--- src/rtl/pc_seq_ctrl.sv ---
// pc_seq_ctrl: next-PC sequencer between the instruction decoder and the PC.
// Every jump, taken branch, call, return, halt and stall becomes one
// absolute-jump request (absjump_en/target) that the PC samples on the same
// edge. The cycle after a taken redirect is flagged for squash via flush.
// Optional feature macro: RET_STACK_EN. When it is defined, the block has a
// STACK_DEPTH-entry return-address stack. When it is not defined, call and ret
// are illegal ops.
module pc_seq_ctrl #(
    parameter int W           = 12,
    parameter int STACK_DEPTH = 4
) (
    input  logic         clk,
    input  logic         reset_n,
    input  logic         start,
    input  logic         dec_valid,
    input  logic [2:0]   dec_op,
    input  logic [W-1:0] dec_imm,
    input  logic         cond_flag,
    input  logic         mem_stall,
    input  logic [W-1:0] prog_ctr,
    output logic         absjump_en,
    output logic [W-1:0] target,
    output logic         flush,
    output logic         busy,
    output logic         done,
    output logic         error
);

    typedef enum logic [1:0] {IDLE, RUN, FLUSH, HALT} state_t;

    localparam logic [2:0] OP_JREL = 3'b001;
    localparam logic [2:0] OP_JABS = 3'b010;
    localparam logic [2:0] OP_BRC  = 3'b011;
    localparam logic [2:0] OP_CALL = 3'b100;
    localparam logic [2:0] OP_RET  = 3'b101;
    localparam logic [2:0] OP_HALT = 3'b110;
    localparam logic [2:0] OP_ILL  = 3'b111;

    if (STACK_DEPTH < 1) begin : g_depth_check
        $error("pc_seq_ctrl: STACK_DEPTH must be at least 1");
    end

    state_t       state;
    state_t       state_nxt;
    logic         abs_c;
    logic         flush_c;
    logic         err_set;
    logic [W-1:0] tgt_c;

`ifdef RET_STACK_EN
    localparam int SP_W  = $clog2(STACK_DEPTH + 1);
    localparam int IDX_W = (STACK_DEPTH > 1) ? $clog2(STACK_DEPTH) : 1;

    logic [SP_W-1:0]  sp;
    logic [W-1:0]     stack_mem [STACK_DEPTH];
    logic             push;
    logic             pop;
    logic             stack_full;
    logic             stack_empty;
    logic [IDX_W-1:0] push_idx;
    logic [IDX_W-1:0] top_idx;

    assign stack_full  = (sp == SP_W'(STACK_DEPTH));
    assign stack_empty = (sp == '0);
    // Indices are only used while the stack is not full (push) or not empty (pop).
    assign push_idx    = IDX_W'(sp);
    assign top_idx     = IDX_W'(sp - 1'b1);
`endif

    // Decode the current state and decoder op into this cycle's PC request and next state.
    always_comb begin
        state_nxt = state;
        abs_c     = 1'b0;
        tgt_c     = prog_ctr;
        flush_c   = 1'b0;
        err_set   = 1'b0;
`ifdef RET_STACK_EN
        push      = 1'b0;
        pop       = 1'b0;
`endif
        case (state)
            IDLE, HALT: begin
                // The PC is held here until start. Then the PC restarts at address 0.
                abs_c = 1'b1;
                if (start) begin
                    tgt_c     = '0;
                    state_nxt = RUN;
                end
            end
            FLUSH: begin
                flush_c = 1'b1;
                if (mem_stall)
                    abs_c = 1'b1;
                else
                    state_nxt = RUN;
            end
            RUN: begin
                if (mem_stall) begin
                    abs_c = 1'b1;
                end else if (dec_valid) begin
                    case (dec_op)
                        OP_JREL: begin
                            abs_c     = 1'b1;
                            tgt_c     = prog_ctr + dec_imm;
                            state_nxt = FLUSH;
                        end
                        OP_BRC: begin
                            if (cond_flag) begin
                                abs_c     = 1'b1;
                                tgt_c     = prog_ctr + dec_imm;
                                state_nxt = FLUSH;
                            end
                        end
                        OP_JABS: begin
                            abs_c     = 1'b1;
                            tgt_c     = dec_imm;
                            state_nxt = FLUSH;
                        end
`ifdef RET_STACK_EN
                        OP_CALL: begin
                            // When the stack is full, the push is dropped but the call still jumps.
                            abs_c     = 1'b1;
                            tgt_c     = dec_imm;
                            state_nxt = FLUSH;
                            if (stack_full)
                                err_set = 1'b1;
                            else
                                push = 1'b1;
                        end
                        OP_RET: begin
                            if (stack_empty) begin
                                err_set = 1'b1;
                            end else begin
                                pop       = 1'b1;
                                abs_c     = 1'b1;
                                tgt_c     = stack_mem[top_idx];
                                state_nxt = FLUSH;
                            end
                        end
`else
                        OP_CALL, OP_RET: err_set = 1'b1;
`endif
                        OP_HALT: begin
                            abs_c     = 1'b1;
                            state_nxt = HALT;
                        end
                        OP_ILL:  err_set = 1'b1;
                        default: ;
                    endcase
                end
            end
            default: ;
        endcase
    end

    // While reset is asserted, the outputs force a PC hold regardless of the inputs.
    assign absjump_en = reset_n ? abs_c : 1'b1;
    assign target     = reset_n ? tgt_c : prog_ctr;
    assign flush      = reset_n & flush_c;

    // State register with registered status outputs and sticky error.
    always_ff @(posedge clk or negedge reset_n) begin
        if (!reset_n) begin
            state <= IDLE;
            busy  <= 1'b0;
            done  <= 1'b0;
            error <= 1'b0;
`ifdef RET_STACK_EN
            sp    <= '0;
`endif
        end else begin
            state <= state_nxt;
            busy  <= (state_nxt == RUN) || (state_nxt == FLUSH);
            done  <= (state_nxt == HALT);
            if (err_set)
                error <= 1'b1;
`ifdef RET_STACK_EN
            if (push)
                sp <= sp + 1'b1;
            else if (pop)
                sp <= sp - 1'b1;
`endif
        end
    end

`ifdef RET_STACK_EN
    // Return-address storage. The return address wraps modulo 2^W.
    always_ff @(posedge clk) begin
        if (push)
            stack_mem[push_idx] <= prog_ctr + 1'b1;
    end
`endif

endmodule

--- config.mk ---
export PLATFORM = ihp-sg13g2
export DESIGN_NAME = pc_seq_ctrl
export DESIGN_NICKNAME = d
export VERILOG_FILES = /design/src/rtl/pc_seq_ctrl.sv
export SDC_FILE = /design/constraint.sdc
export NUM_CORES = 1
export LEC_CHECK = 0
export BUFFER_PORTS_ARGS = -buffer_cell sg13g2_buf_1
export CORE_MARGIN = 30
export CORE_UTILIZATION = 49
export CTS_CLUSTER_SIZE = 7
export DETAILED_ROUTE_END_ITERATION = 10
export PLACE_DENSITY = 0.87
export SETUP_SLACK_MARGIN = 0.15
export SYNTH_ARGS = -nofsm -noshare
export SYNTH_HDL_FRONTEND = slang
export SYNTH_SLANG_ARGS = --single-unit
--- constraint.sdc ---
create_clock -name clk -period 0.95 [get_ports clk]
set_input_delay 0 -clock clk [delete_from_list [all_inputs] [get_ports clk]]
set_output_delay 0 -clock clk [all_outputs]
set_load 0.03 [all_outputs]
--- ihp-sg13g2_excerpts/config.mk ---
# From ihp-sg13g2/config.mk (excerpt)
# A value set with ?= is a default, which the design's own settings replace.
export DONT_USE_CELLS += \
sg13g2_lgcp_1 \
sg13g2_sighold \
sg13g2_slgcp_1 \
sg13g2_dfrbp_2
export IO_PLACER_V ?= Metal2
export IO_PLACER_H ?= Metal3
export MIN_ROUTING_LAYER    ?= Metal2
export MAX_ROUTING_LAYER    ?= Metal5
--- ihp-sg13g2_excerpts/tech.lef ---
# From ihp-sg13g2/lef/sg13g2_tech.lef (excerpt)
LAYER Metal1
  TYPE ROUTING ;
  DIRECTION HORIZONTAL ;
  PITCH 0.42 ;
  WIDTH 0.16 ;
END Metal1
LAYER Metal2
  TYPE ROUTING ;
  DIRECTION VERTICAL ;
  PITCH 0.48 ;
  WIDTH 0.20 ;
END Metal2
LAYER Metal3
  TYPE ROUTING ;
  DIRECTION HORIZONTAL ;
  PITCH 0.42 ;
  WIDTH 0.20 ;
END Metal3
LAYER Metal4
  TYPE ROUTING ;
  DIRECTION VERTICAL ;
  PITCH 0.48 ;
  WIDTH 0.20 ;
END Metal4
LAYER Metal5
  TYPE ROUTING ;
  DIRECTION HORIZONTAL ;
  PITCH 0.42 ;
  WIDTH 0.20 ;
END Metal5
# From ihp-sg13g2/lef/sg13g2_stdcell.lef (excerpt)
SITE CoreSite
  CLASS CORE ;
  SIZE 0.48 BY 3.78 ;
END CoreSite
--- ihp-sg13g2_excerpts/setRC.tcl ---
# From ihp-sg13g2/setRC.tcl (excerpt)
# kohm/um and pF/um, for estimates until the routed wires are extracted.
set_layer_rc -layer Metal2 -resistance 2.53519E-03 -capacitance 1.69121E-04
set_layer_rc -layer Metal3 -resistance 1.54329E-03 -capacitance 1.82832E-04
set_layer_rc -layer Metal4 -resistance 6.31424E-04 -capacitance 1.66454E-04
set_layer_rc -layer Metal5 -resistance 6.84051E-04 -capacitance 8.57431E-05
set_wire_rc -signal -resistance 2.07259E-03 -capacitance 1.73072E-04
set_wire_rc -clock -resistance 2.48603E-03 -capacitance 1.44812E-04
--- ihp-sg13g2_excerpts/cells.lib ---
/* Parts of the Liberty data used for synthesis and timing (excerpt, values as in the source). It
   holds, for a selection of cell families, the type with the most instances after synthesis of the
   first run. It also covers part of the worst setup path after synthesis of the first run. Delay
   tables are given for some arcs of that path. Where several tables fit an arc's edges, the slowest
   sets its delay; tables that set no delay on this path are left out. Further tables are examples,
   with their first few index points only. Everything else is left out. */
/* ihp-sg13g2/lib/sg13g2_stdcell_typ_1p20V_25C.lib */
library (sg13g2_stdcell_typ_1p20V_25C) {
  delay_model : table_lookup;
  capacitive_load_unit (1,pf);
  leakage_power_unit : "1pW";
  time_unit : "1ns";
  voltage_unit : "1V";
  input_threshold_pct_fall : 50;
  input_threshold_pct_rise : 50;
  nom_temperature : 25;
  nom_voltage : 1.2;
  output_threshold_pct_fall : 50;
  output_threshold_pct_rise : 50;
  slew_lower_threshold_pct_fall : 20;
  slew_lower_threshold_pct_rise : 20;
  slew_upper_threshold_pct_fall : 80;
  slew_upper_threshold_pct_rise : 80;
  operating_conditions (sg13g2_stdcell_typ_1p20V_25C) {
    process : 1;
    temperature : 25;
    voltage : 1.2;
  }
  power_lut_template (POWER_7x7ds1) {
    variable_1 : input_transition_time;
    variable_2 : total_output_net_capacitance;
  }
  lu_table_template (TIMING_DELAY_7x7ds1) {
    variable_1 : input_net_transition;
    variable_2 : total_output_net_capacitance;
  }
  cell (sg13g2_a21oi_1) {
    area : 9.072;
    cell_leakage_power : 114.477;
    pin (Y) {
      direction : "output";
      function : "!((A1*A2)+B1)";
      max_capacitance : 0.3;
    }
    pin (A1) {
      direction : "input";
      capacitance : 0.00301392;
      rise_capacitance : 0.00298592;
      fall_capacitance : 0.00304192;
    }
    pin (A2) {
      direction : "input";
      capacitance : 0.00304949;
      rise_capacitance : 0.00309582;
      fall_capacitance : 0.00300316;
    }
    pin (B1) {
      direction : "input";
      capacitance : 0.00287829;
      rise_capacitance : 0.0029488;
      fall_capacitance : 0.00280779;
    }
  }
  cell (sg13g2_a221oi_1) {
    area : 14.5152;
    pin (Y) {
      direction : "output";
      function : "!((A1*A2)+(B1*B2)+C1)";
      max_capacitance : 0.3;
      timing () {
        related_pin : "B1";
        timing_sense : negative_unate;
        timing_type : combinational;
        when : "(A1 * !A2 * B2 * !C1)";
        cell_fall (TIMING_DELAY_7x7ds1) {
          index_1 ("0.0186, 0.0966, 0.174, 0.3294, 0.6408, 1.263, 2.5074");
          index_2 ("0.001, 0.0234, 0.039, 0.0648, 0.108, 0.18, 0.3");
          values ( \
            "0.0456987, 0.140543, 0.204977, 0.311165, 0.488858, 0.783945, 1.27583", \
            "0.0772352, 0.182867, 0.247744, 0.354006, 0.531577, 0.826971, 1.31864", \
            "0.0973099, 0.22022, 0.288454, 0.39594, 0.573366, 0.868583, 1.36089", \
            "0.125271, 0.279726, 0.35872, 0.474954, 0.656384, 0.951571, 1.4426", \
            "0.164035, 0.369101, 0.468489, 0.607673, 0.810948, 1.11896, 1.61198", \
            "0.214233, 0.495308, 0.626451, 0.807252, 1.05676, 1.41303, 1.94152", \
            "0.276867, 0.662791, 0.844992, 1.08689, 1.41815, 1.86809, 2.49803" \
          );
        }
      }
    }
    pin (A1) {
      direction : "input";
      capacitance : 0.00296655;
      rise_capacitance : 0.00294125;
      fall_capacitance : 0.00299185;
    }
    pin (A2) {
      direction : "input";
      capacitance : 0.00300247;
      rise_capacitance : 0.00305076;
      fall_capacitance : 0.00295419;
    }
    pin (B1) {
      direction : "input";
      capacitance : 0.00292453;
      rise_capacitance : 0.00291621;
      fall_capacitance : 0.00293285;
    }
    pin (B2) {
      direction : "input";
      capacitance : 0.00302059;
      rise_capacitance : 0.00308525;
      fall_capacitance : 0.00295594;
    }
    pin (C1) {
      direction : "input";
      capacitance : 0.0028559;
      rise_capacitance : 0.00293337;
      fall_capacitance : 0.00277843;
    }
  }
  cell (sg13g2_nand2_1) {
    area : 7.2576;
    cell_leakage_power : 81.2456;
    pin (Y) {
      direction : "output";
      function : "!(A*B)";
      max_capacitance : 0.3;
      timing () {
        related_pin : "B";
        timing_sense : negative_unate;
        timing_type : combinational;
        cell_fall (TIMING_DELAY_7x7ds1) {
          index_1 ("0.0186, 0.0966, 0.174, 0.3294, 0.6408, 1.263, 2.5074");
          index_2 ("0.001, 0.0234, 0.039, 0.0648, 0.108, 0.18, 0.3");
          values ( \
            "0.0350609, 0.128175, 0.191859, 0.297118, 0.473446, 0.766725, 1.25585", \
            "0.0596944, 0.16506, 0.229528, 0.335047, 0.5114, 0.805367, 1.2942", \
            "0.0739712, 0.196359, 0.264002, 0.370969, 0.547623, 0.84148, 1.33094", \
            "0.0923331, 0.247586, 0.323694, 0.43819, 0.618674, 0.913244, 1.40263", \
            "0.116725, 0.327295, 0.421046, 0.55329, 0.750662, 1.05624, 1.54838", \
            "0.151386, 0.445147, 0.56843, 0.735453, 0.970356, 1.31214, 1.83084", \
            "0.202186, 0.606791, 0.781096, 1.00635, 1.30755, 1.72415, 2.31785" \
          );
        }
      }
    }
    pin (A) {
      direction : "input";
      capacitance : 0.00288593;
      rise_capacitance : 0.00292764;
      fall_capacitance : 0.00284422;
    }
    pin (B) {
      direction : "input";
      capacitance : 0.00297812;
      rise_capacitance : 0.00309603;
      fall_capacitance : 0.0028602;
    }
  }
  cell (sg13g2_nor2_1) {
    area : 7.2576;
    cell_leakage_power : 82.9235;
    pin (Y) {
      direction : "output";
      function : "!(A+B)";
      max_capacitance : 0.3;
    }
    pin (A) {
      direction : "input";
      capacitance : 0.00304068;
      rise_capacitance : 0.00301218;
      fall_capacitance : 0.00306918;
    }
    pin (B) {
      direction : "input";
      capacitance : 0.00291906;
      rise_capacitance : 0.00299277;
      fall_capacitance : 0.00284534;
    }
  }
  cell (sg13g2_o21ai_1) {
    area : 9.072;
    cell_leakage_power : 126.64;
    pin (Y) {
      direction : "output";
      function : "!((A1+A2)*B1)";
      max_capacitance : 0.3;
      internal_power () {
        related_pin : "B1";
        rise_power (POWER_7x7ds1) {
          index_1 ("0.0186, 0.0966");
          index_2 ("0.001, 0.0234, 0.039");
          values ( \
            "0.00172614, 0.00224959, 0.00224182", \
            "0.00156982, 0.00200902, 0.00204874" \
          );
        }
      }
    }
    pin (A1) {
      direction : "input";
      capacitance : 0.00337155;
      rise_capacitance : 0.00346418;
      fall_capacitance : 0.00327892;
    }
    pin (A2) {
      direction : "input";
      capacitance : 0.0033406;
      rise_capacitance : 0.00352754;
      fall_capacitance : 0.00315366;
    }
    pin (B1) {
      direction : "input";
      capacitance : 0.00320963;
      rise_capacitance : 0.00329962;
      fall_capacitance : 0.00311964;
    }
  }
}
# [Yosys cells after proc, flatten, opt, wreduce, memory -nomap -nowiden]
# Cells that the tools add are included.
[totals] elab_cells=51 ff_bits=5 in_bits=33
[op_classes] bitwise=1 n_reduce_logical=6 mux=26 eq_ne=13 n_addsub=1
[ops] operator="12-bit two-way mux" count=5
[ops] operator="12-bit one-hot mux with 3 select lines" count=1
[ops] operator="12-bit one-hot mux with 2 select lines" count=1
[ops] operator="12-bit adder" count=1
[ops] operator="3-bit == test, second input constant" count=4
[ops] operator="2-bit one-hot mux with 3 select lines" count=2
[ops] operator="1-bit two-way mux" count=10
[ops] operator="2-bit two-way mux" count=5
[ops] operator="2-bit == test, second input constant" count=4
[ops] operator="3-bit by 2-bit == test with 1-bit output, second input constant" count=2
[ops] operator="3-bit OR reduction" count=2
[ops] operator="2-bit by 1-bit == test with 1-bit output, second input constant" count=2
[ops] operator="2-bit OR reduction" count=2
[ops] operator="3-bit by 1-bit == test with 1-bit output, second input constant" count=1
[ops] operator="1-bit one-hot mux with 3 select lines" count=1
[ops] operator="2-bit logical NOT" count=1
[ops] operator="1-bit one-hot mux with 2 select lines" count=1
[ops] operator="1-bit bitwise AND" count=1
[ops] operator="1-bit logical OR" count=1

# [Longest topological paths before layout]
# Gate-level depths: netlist of the first run.
[depth] word_depth=8 mapped_depth=9 mapped_depth_nobuf=7

# [Least setup slack after synthesis of the first run]
# Ideal clock, no wire load.
[synth_path] kind="reg2out" from="reg state[1]" to="out target[7]" t_required_ps=950 slack_ps=-397 stages_incl_launch_ff=8 arrival_time_ps=1347 n_path_buf=1 cell_sequence="dfrbpq_1 nand2b_1 nor3_1 nand2_1 o21ai_1 buf_1 a221oi_1 a221oi_1"
[synth_between] elab_chain_len=4
[synth_rtl] item="from (decl)" line_no="43" text="state_t state;"
[synth_rtl] item="from (signal assigned)" line_no="172" text="state <= state_nxt;"
[synth_rtl] item="2-bit == test / 2-bit logical NOT (equally long branches)" line_no="81" text="case (state)"
[synth_rtl] item="2-bit OR reduction" line_no="81"
[synth_rtl] item="12-bit one-hot mux with 2 select lines (*)" line_no="81"
[synth_rtl] item="12-bit two-way mux (*)" line_no="158" text="assign target = reset_n ? tgt_c : prog_ctr;"
[synth_rtl] item="to (decl)" line_no="22" text="output logic [W-1:0] target,"
# Mark *: on every way between the ends. The rest lies on a longest branch, timed or not.

# [Final worst setup path of the first run]
[layout_path] from="reg state[1]" to="out target[10]"
# Same word-level chain as after synthesis.

# [Cells and area after synthesis of the first run, for the excerpt's cell types]
[synth_cell_usage] cell="o21ai_1" count=33 area_um2=299.4
[synth_cell_usage] cell="nand2_1" count=24 area_um2=174.2
[synth_cell_usage] cell="nor2_1" count=19 area_um2=137.9
[synth_cell_usage] cell="a21oi_1" count=14 area_um2=127.0
[synth_cell_usage] cell="a221oi_1" count=12 area_um2=174.2
[synth_cell_usage] cell="other types (21)" count=125 area_um2=1529.2
[synth_cell_usage] cell="all cells" count=227 area_um2=2441.8

# [Cell delays on the worst setup path before layout of the first run]
# Ideal clock, no wire load.
[synth_path_start] kind="reg2out" launch_clk_at_ns=0.0000
[synth_arcs] cell="dfrbpq_1" arc="CLK to Q" edges="rise to fall" in_slew_ns=0.0000 fanout=8 load_cap_pF=0.0223 cell_delay_ns=0.1973 t_out_ns=0.1973
[synth_arcs] cell="nand2b_1" arc="A_N to Y" edges="fall to fall" in_slew_ns=0.0754 fanout=5 load_cap_pF=0.0138 cell_delay_ns=0.1414 t_out_ns=0.3388
[synth_arcs] cell="nor3_1" arc="C to Y" edges="fall to rise" in_slew_ns=0.0963 fanout=4 load_cap_pF=0.0124 cell_delay_ns=0.1846 t_out_ns=0.5234
[synth_arcs] cell="nand2_1" arc="B to Y" edges="rise to fall" in_slew_ns=0.1975 fanout=2 load_cap_pF=0.0064 cell_delay_ns=0.1076 t_out_ns=0.6310
[synth_arcs] cell="o21ai_1" arc="A2 to Y" edges="fall to rise" in_slew_ns=0.0694 fanout=1 load_cap_pF=0.0023 cell_delay_ns=0.0870 t_out_ns=0.7180
[synth_arcs] cell="buf_1" arc="A to X" edges="rise to rise" in_slew_ns=0.0671 fanout=9 load_cap_pF=0.0272 cell_delay_ns=0.1469 t_out_ns=0.8650
[synth_arcs] cell="a221oi_1" arc="B1 to Y" edges="rise to fall" in_slew_ns=0.1191 fanout=1 load_cap_pF=0.0030 cell_delay_ns=0.0929 t_out_ns=0.9578
[synth_arcs] cell="a221oi_1" arc="A1 to Y" edges="fall to rise" in_slew_ns=0.0782 fanout=1 load_cap_pF=0.0300 cell_delay_ns=0.3889 t_out_ns=1.3468
[synth_path_end] arrival_time_ns=1.3468 t_required_ns=0.9500 slack_ns=-0.3968

==> results.yml, run 1 <==
run_status:
  status: "finished with violations"
  violations: "negative setup slack"
setup_path:
  cp_common_cell: "a21oi_2"
  crit_type: "reg -> out"
  worstSetupEndpointType: "output port"
  timing.rr.start: "state[0]"
  ff2ff_path_depth: 9
  startpoint_type: "flop"
  required_ns: 0.95
  critPathMaxStageDelay_ns: 0.20
  path_max_fanout: 6
  critPathSlowestCell: "a221oi_1"
  worst_ep_arrival_time_ns: 1.41
  cp_cell_sequence: "buf_2, nand2b_1, nand3_1, a21oi_2, nand2_2, a21o_1, a221oi_1, a21oi_2, buf_8"
  cp-startpoint: "state[1]"
sta:
  finalHoldViolations: 0
  setup_viol: 17
  rsz0062_at_grt: "true"
  drv_fanout: 0
  tightest_slew_ns: 0.2438
  worst_slack_ns: -0.4591
  max_freq_mhz: 709.7
  clock_skew_ns: 0.002323
  slew_headroom_pct: 90.28
  drv_slew: 0
  setup_tns_ns: -5.796
  period_minus_slack_ns: 1.409
  fin_crit_sh_pct: 148.3
grt:
  grt_pass1_wl_um: 13130
  grt_pass1_vias: 2062
  grt_start_max_net_pins: 9
  antenna_found_initial: 0
  grt_usage_pct: 6.450
  gr-total-overflow: 0
synthesis:
  mappedNetlistNets: 260
  synthSimpleGateAreaFrac_pct: 37.67
  synth_compound_area_share_pct: 33.72
  synth.mux.area_fraction_pct: 4.458
  synth-seq-cells: 5
  synth.distinct_cells: 26
  ys_seq_area_share_pct: 10.03
  synth_comb_area_leader: "simple AND/OR/NAND/NOR gates"
  synth_xor_area_share_pct: 7.728
  postSynthCellCount: 227
  yosys_warnings: 1
  syn_area_per_cell_um2: 10.76
  netlist_area_mm2: 0.002442
worst_hold_path:
  min_delay_path_depth: 4
  hold_path.startpoint: "dec_op[2]"
  hold_path_class: "in -> reg"
place:
  dpl.cell_count: 372
  place_congestion: 0.5173
  hpwl_um: 6663
  port_buffers: 49
routing:
  vias: 2594
  drc: 0
  ant_nets: 0
  routedWlPerCell_um: 26.78
  drt_wl_total_um: 10580
  drtIter0Drc: 340
  via_per_inst: 6.567
  first_pass_iters: 4
floorplan:
  dieArea_mm2: 0.01706
  coreArea_mm2: 0.004768
  initial_core_util_pct: 51.22
  nWellTaps: 0
  dieHeight_um: 130.6
  chipWidth_um: 130.6
  ioPinCount: 50
  fp-row-count: 18
clock_tree:
  htreeDepth: 1
  clock_latency_ns: 0.16
  clk_path_buf_depth: 2
  clk_pin_slew_worst_paths_ns: 0.03
  cts-buffers-inserted: 3
  cts.sinks: 5
  cts_tree: "done"
  root_buffer: "buf_4"
final_layout:
  area_growth_pct: 65.60
  mostFrequentLayoutCell: "buf_1"
  nFillCells: 153
  drive_above_1_share_pct: 17.72
  layoutNonFillerInstCount: 395
  layout_common_cells: "buf_1 (134), o21ai_1 (33), buf_2 (23)"
  n_antenna_cell: 0
  nets: 429
power:
  ir_worst_vdd_mv: 3.781
  pwr_density_cell_mw_per_mm2: 345.0
  leakage_nw: 87.64
job:
  maxCapViolCount: 0
==> critical path: cells and delay by family, from the launching register on <==
kind,cells,cell delay (ns)
DFF,1,0.19
AOI/OAI and AO/OA,4,0.56
and+or+nand+nor,3,0.29
buffers and inverters,2,0.21
==> cell usage after synthesis (all sizes together) <==
cell type	number	area share, %
nand3	9	3.3
or2	7	2.7
nor3	9	3.3
nand2	24	7.1
nand2b	14	5.2
xnor2	5	3.0
nand4	2	0.89
a221oi	12	7.1
nor2b	11	4.1
nor2	19	5.6
a21o	9	4.7
and3	1	0.52
buf	10	4.8
inv	7	1.6
dfrbpq	5	10
a22oi	10	4.4
mux2	6	4.5
and2	10	3.7
xor2	8	4.8
a21oi	14	5.2
o21ai	33	12
or4	1	0.59
or3	1	0.52
==> registers in the layout, indices dropped and copies added, names as in the netlist <==
register and count:
busy 1, error 1, state 2, done 1
==> what timing repair did <==
| action | in CTS | in global routing |
|---|---|---|
| endpoints found under the setup margin | 19 | 19 |
| setup buffers | 11 | 8 |
| hold buffers | 0 | 0 |
| gates resized for setup | 40 | 33 |
| pin swaps | 16 | 26 |
| hold endpoints to repair | 0 | 0 |
| cloned | 0 | 0 |
==> cells by family (layout without fill, tap and decap cells) <==
group | after synthesis | after routing
compound gates | 78 | 78
simple gates | 108 | 108
flops | 5 | 5
mux | 6 | 6
buf+inv | 17 | 185
xor+xnor | 13 | 13
==> worst paths after layout <==
kind,endpoint,slack (ns)
setup / recovery,target[10],-0.46
hold / removal,error,0.19
setup reg to reg,busy,-0.20
hold reg to reg,error,0.33
max in group asynchronous,state[0],0.70
min in group asynchronous,busy,0.23
==> layout make-up <==
| class | count | area (um^2) | share of cell area [%] |
|---|---|---|---|
| Inverter | 7 | 38.10 | 0.9421 |
| Sequential cell | 5 | 248.6 | 6.146 |
| Timing Repair Buffer | 174 | 1562 | 38.63 |
| Clock inverter | 1 | 5.443 | 0.1346 |
| Multi-Input combinational cell | 205 | 2146 | 53.07 |
| Clock buffer | 3 | 43.55 | 1.077 |
==> routing by layer <==
| metal | vias up | wire length, um | global-route usage [%] |
|---|---|---|---|
| Metal1 | 1156 | - | - |
| Metal2 | 1161 | 4974 | 18.54 |
| Metal4 | 8 | 1846 | 0 |
| Metal5 | - | 25 | 0 |
| Metal3 | 269 | 3733 | 8.457 |
==> report_power, final <==
group | switching, W | internal [W]
Sequential | 0.00000875 | 0.000306
Clock | 0.0000624 | 0.000118
Combinational | 0.000484 | 0.000416
Total | 0.000555 | 0.000840
==> metrics by stage <==
stage	power (W)	cell area (um^2)	util [%]	setup slack (ns)	hold WS (ns)
finish	0.001395	4044	84.82	-0.4591	0.1895
global placement	0.0009720	3496	73.33	-0.3679	0.2744
CTS	0.001249	3799	79.68	-0.4073	0.1631
floorplan	0.0007332	2475	-	-0.2925	0.09701
detailed placement	0.0009998	3496	73.33	-0.4228	0.2753
global route	0.001459	4044	84.82	-0.5226	0.1996
Note: power is estimated with default switching activity, not from simulation.
==> inputs of run 2 (changes only) <==
--- a/config.mk
+++ b/config.mk
@@ -10,7 +10,7 @@
 export CORE_UTILIZATION = 49
 export CTS_CLUSTER_SIZE = 7
 export DETAILED_ROUTE_END_ITERATION = 10
-export PLACE_DENSITY = 0.87
+export PLACE_DENSITY = 0.83
 export SETUP_SLACK_MARGIN = 0.15
 export SYNTH_ARGS = -nofsm -noshare
 export SYNTH_HDL_FRONTEND = slang
==> run 2 against run 1 <==
Effect of this change:
- the run still ends with negative setup slack unresolved
- global-route usage down 0.34 points
- combinational power down 8.3%
- critical path depth unchanged
- worst hold slack worse by 0.081 ns
- via count down 13%
- critical path type unchanged
==> results.yml, run 2 (synthesis gave the netlist of run 1 again) <==
clock_tree:
  clock_latency_ns: 0.16
  clk_pin_slew_worst_paths_ns: 0.03
  cts-buffers-inserted: 3
  htreeDepth: 1
  clk_path_buf_depth: 2
  cts_tree: "done"
  root_buffer: "buf_4"
  cts.sinks: 5
  cts_hold_buf: 0
power:
  p_total_w: 0.001319
  ir_worst_vdd_mv: 2.024
  pwr_density_cell_mw_per_mm2: 346.6
  leakage_nw: 86.88
grt:
  antenna_found_initial: 0
  grt_pass1_wl_um: 12440
  gr-total-overflow: 0
  grt_start_max_net_pins: 9
  grt_pass1_vias: 2011
  grt_usage_pct: 6.110
run_status:
  status: "finished with violations"
  violations: "negative setup slack"
final_layout:
  nets: 417
  layout_common_cells: "buf_1 (130), o21ai_1 (33), buf_2 (22)"
  n_antenna_cell: 0
  area_growth_pct: 55.80
  layoutNonFillerInstCount: 383
  largest_register: "state"
  mostFrequentLayoutCell: "buf_1"
  largest_reg_flops: 2
  nFillCells: 229
  fin_util_pct: 79.79
  drive_above_1_share_pct: 14.62
sta:
  drv_slew: 0
  finalHoldViolations: 0
  setup_viol: 16
  max_freq_mhz: 742.7
  rsz0062_at_grt: "true"
  period_minus_slack_ns: 1.346
  slew_headroom_pct: 90.04
  tightest_slew_ns: 0.2497
  clock_skew_ns: 0.004127
  whs_ns: 0.1085
  drv_fanout: 0
  fin_crit_sh_pct: 141.7
  worst_slack_ns: -0.3964
setup_path:
  timing.rr.end: "busy"
  path_max_fanout: 4
  worstSetupEndpointType: "output port"
  reg2reg_slack_ns: -0.06
  crit_type: "reg -> out"
  ff2ff_path_depth: 8
  crit_path_end: "target[11]"
  timing.rr.start: "state[0]"
  startpoint_type: "flop"
  worst_ep_arrival_time_ns: 1.35
  required_ns: 0.95
  cp-startpoint: "state[1]"
routing:
  first_pass_iters: 4
  dr_wl_metal3_um: 3312
  vias: 2264
  drc: 0
  metal2_length_um: 4234
  top_layer_used: "Metal4"
  drt_wl_total_um: 8345
  routedWlPerCell_um: 21.79
  ant_nets: 0
  drtIter0Drc: 171
  dr_wl_metal4_um: 799
  via_per_inst: 5.911
floorplan:
  chipWidth_um: 130.6
  initial_core_util_pct: 51.22
  ioPinCount: 50
  nWellTaps: 0
  coreArea_mm2: 0.004768
  dieHeight_um: 130.6
  dieArea_mm2: 0.01706
  fp-row-count: 18
job:
  maxCapViolCount: 0
place:
  detailedPlace.worstSlack_ns: -0.4126
  dpl.cell_count: 369
  hpwl_um: 6473
  port_buffers: 49
  place_congestion: 0.5405
worst_hold_path:
  hold_path_class: "in -> async"
## run 2: layout make-up
| cell class | count | area (um^2) | area share [%] |
|---|---|---|---|
| Multi-Input combinational cell | 205 | 2117 | 55.65 |
| Timing Repair Buffer | 162 | 1352 | 35.53 |
| Sequential cell | 5 | 248.6 | 6.533 |
| Clock buffer | 3 | 43.55 | 1.144 |
| Inverter | 7 | 38.10 | 1.001 |
| Clock inverter | 1 | 5.443 | 0.1431 |
## run 2: metrics by stage
step | cell area [um^2] | TNS, ns
2_1_floorplan | 2475 | -1.019
3_3_place_gp | 3487 | -2.999
3_5_place_dp | 3487 | -3.450
4_1_cts | 3692 | -4.202
5_1_grt | 3805 | -5.419
6_report | 3805 | -4.232
## run 2: power by group
part,total (W),internal (W),switching [W]
registers,0.000313,0.000306,0.00000645
clock network,0.000181,0.000118,0.0000631
logic,0.000825,0.000389,0.000436
total,0.00132,0.000813,0.000505
## run 2: worst min path at each step
| stage | from | slack (ns) | endpoint |
|---|---|---|---|
| after floorplan | reset_n | 0.1 | busy |
| after global placement | reset_n | 0.26 | error |
| after detailed placement | reset_n | 0.26 | error |
| after CTS | reset_n | 0.09 | error |
| after global routing | reset_n | 0.11 | error |
| final | reset_n | 0.11 | error |
## run 2: critical path, cell delays in order (launching register included)
cell      delay, ns
dfrbpq_2       0.19
buf_1          0.08
nor2b_2        0.16
o21ai_1        0.08
nand3_1        0.04
a22oi_1        0.09
a21o_1         0.16
nor3_1         0.15
a21o_2         0.15
buf_8          0.08
## run 2: routing by layer
| metal | GRT usage [%] | vias to the layer above |
|---|---|---|
| Metal5 | 0 | - |
| Metal4 | 0 | 0 |
| Metal3 | 8.681 | 139 |
| Metal2 | 16.70 | 991 |
| Metal1 | - | 1134 |
## run 2: what timing repair did
action | 4_1_cts | 5_1_grt
gates cloned | 0 | 0
setup buffers | 4 | 6
setup endpoints to repair | 18 | 19
pin swaps | 22 | 10
resized for setup | 37 | 11
==> inputs of run 3 (changes only) <==
--- a/config.mk
+++ b/config.mk
@@ -7,10 +7,10 @@
 export LEC_CHECK = 0
 export BUFFER_PORTS_ARGS = -buffer_cell sg13g2_buf_1
 export CORE_MARGIN = 30
-export CORE_UTILIZATION = 49
+export CORE_UTILIZATION = 38
 export CTS_CLUSTER_SIZE = 7
 export DETAILED_ROUTE_END_ITERATION = 10
-export PLACE_DENSITY = 0.83
+export PLACE_DENSITY = 0.68
 export SETUP_SLACK_MARGIN = 0.15
 export SYNTH_ARGS = -nofsm -noshare
 export SYNTH_HDL_FRONTEND = slang
==> run 3 against run 2 <==
Effect of this change:
- the run still ends with negative setup slack unresolved
- critical endpoint unchanged
- largest cell class unchanged
- register-to-register slack about the same
- critical path depth rose by 2
- sequential power about the same
- via count is 1.2% lower
- critical path type unchanged
==> results.yml, run 3 (synthesis gave the netlist of run 1 again) <==
sta:
  rsz0062_at_grt: "true"
  setup_viol: 15
  tightest_slew_ns: 0.2276
  fin_crit_sh_pct: 150.3
  max_freq_mhz: 700.5
  finalHoldViolations: 0
  worst_slack_ns: -0.4775
  clock_skew_ns: 0.0005488
  setup_tns_ns: -5.212
  slew_headroom_pct: 90.92
  period_minus_slack_ns: 1.428
  drv_fanout: 0
  drv_slew: 0
place:
  detailedPlace.worstSlack_ns: -0.4390
  place_congestion: 0.5118
  placed_area_mm2: 0.003538
  hpwl_um: 6776
  port_buffers: 49
floorplan:
  fp-row-count: 21
  coreArea_mm2: 0.006325
  initial_core_util_pct: 38.61
  nWellTaps: 0
  dieHeight_um: 140.2
  ioPinCount: 50
  dieArea_mm2: 0.01965
  chipWidth_um: 140.2
routing:
  drt_wl_total_um: 8250
  first_pass_iters: 5
  drtIter0Drc: 194
  ant_nets: 0
  drc: 0
  via_per_inst: 5.635
  routedWlPerCell_um: 20.78
  vias: 2237
final_layout:
  n_antenna_cell: 0
  stdcell_area_mm2: 0.003908
  area.sequential_um2: 246.8
  area_growth_pct: 60.03
  nFillCells: 372
  drive_above_1_share_pct: 13.85
  largest_reg_flops: 2
  nets: 431
  multiInputGateArea_mm2: 0.002128
  fin_util_pct: 61.79
  mostFrequentLayoutCell: "buf_1"
  layout_common_cells: "buf_1 (145), o21ai_1 (33), buf_2 (22)"
  largest_register: "state"
grt:
  grt_pass1_wl_um: 12860
  gr-total-overflow: 0
  grt_usage_pct: 5.581
  grt_start_max_net_pins: 8
  antenna_found_initial: 0
  grt_pass1_vias: 2128
power:
  leakage_nw: 172.4
  ir_worst_vdd_mv: 2.439
  p_total_w: 0.001329
  pwr_density_cell_mw_per_mm2: 340.0
run_status:
  violations: "negative setup slack"
  status: "finished with violations"
clock_tree:
  cts.sinks: 5
  cts-buffers-inserted: 3
  root_buffer: "buf_4"
  clk_pin_slew_worst_paths_ns: 0.03
  cts_tree: "done"
  clk_path_buf_depth: 2
  htreeDepth: 1
  clock_latency_ns: 0.16
setup_path:
  required_ns: 0.95
  crit_type: "reg -> out"
  path_max_fanout: 3
  timing.rr.start: "state[1]"
  timing.rr.end: "busy"
  reg2reg_slack_ns: -0.07
  cp-startpoint: "state[1]"
  worst_ep_arrival_time_ns: 1.43
  startpoint_type: "flop"
  ff2ff_path_depth: 9
  worstSetupEndpointType: "output port"
worst_hold_path:
  hold_path_class: "in -> reg"
  min_delay_path_depth: 4
  hold_path.startpoint: "dec_op[2]"
  hold_end: "error"
job:
  maxCapViolCount: 0
## run 3: changes by cell type in the layout (fill, tap and decap cells not counted), sizes merged
cell | before | now
buf | 165 | 179
## run 3: how the worst max path moves through the flow
stage | end | slack (ns) | cells after the start
2_1_floorplan | target[7] | -0.29 | 7
3_3_place_gp | target[6] | -0.32 | 10
3_5_place_dp | target[9] | -0.44 | 9
4_1_cts | target[10] | -0.46 | 8
5_1_grt | target[8] | -0.57 | 12
6_report | target[11] | -0.48 | 11
## run 3: report_power, final
| group | total [W] | internal (W) | switching, W |
|---|---|---|---|
| Clock | 0.000174 | 0.000118 | 0.0000555 |
| Combinational | 0.000844 | 0.000403 | 0.000441 |
| Sequential | 0.000311 | 0.000305 | 0.00000552 |
## run 3: worst max-delay path: stages, from the launching register on
cell and delay, ns:
dfrbpq_2 0.18, nand2b_2 0.12, buf_2 0.09, buf_8 0.07, buf_1 0.06, o21ai_1 0.04, nand3_1 0.09, a22oi_1 0.14
a21o_1 0.18, nor3_2 0.06, a21o_2 0.14, buf_8 0.08
## run 3: routing by layer
layer / up-vias / wire length [um] / track usage (%)
Metal2: 957 / 4464 / 15.37
Metal5: - / 0 / 0
Metal1: 1163 / - / -
Metal4: 0 / 777 / 0.3492
Metal3: 117 / 3008 / 7.579
## run 3: layout make-up
class | count | area share [%]
inverter | 7 | 0.9749
timing repair buffer | 176 | 37.00
clock inverter | 1 | 0.1393
multi-input combinational | 205 | 54.46
sequential | 5 | 6.314
clock buffer | 3 | 1.114
## run 3: stage by stage
stage,cells,hold slack [ns]
3_5_place_dp,378,0.2794
5_1_grt,397,0.1905
4_1_cts,393,0.1714
6_report,397,0.1748
2_1_floorplan,227,0.09701
3_3_place_gp,378,0.2722
## run 3: what timing repair did
item / CTS / global route
setup endpoints to repair: 19 / 19
hold buffers: 0 / 0
setup buffers: 11 / 4
resized for setup: 39 / 7
pin swaps: 21 / 10
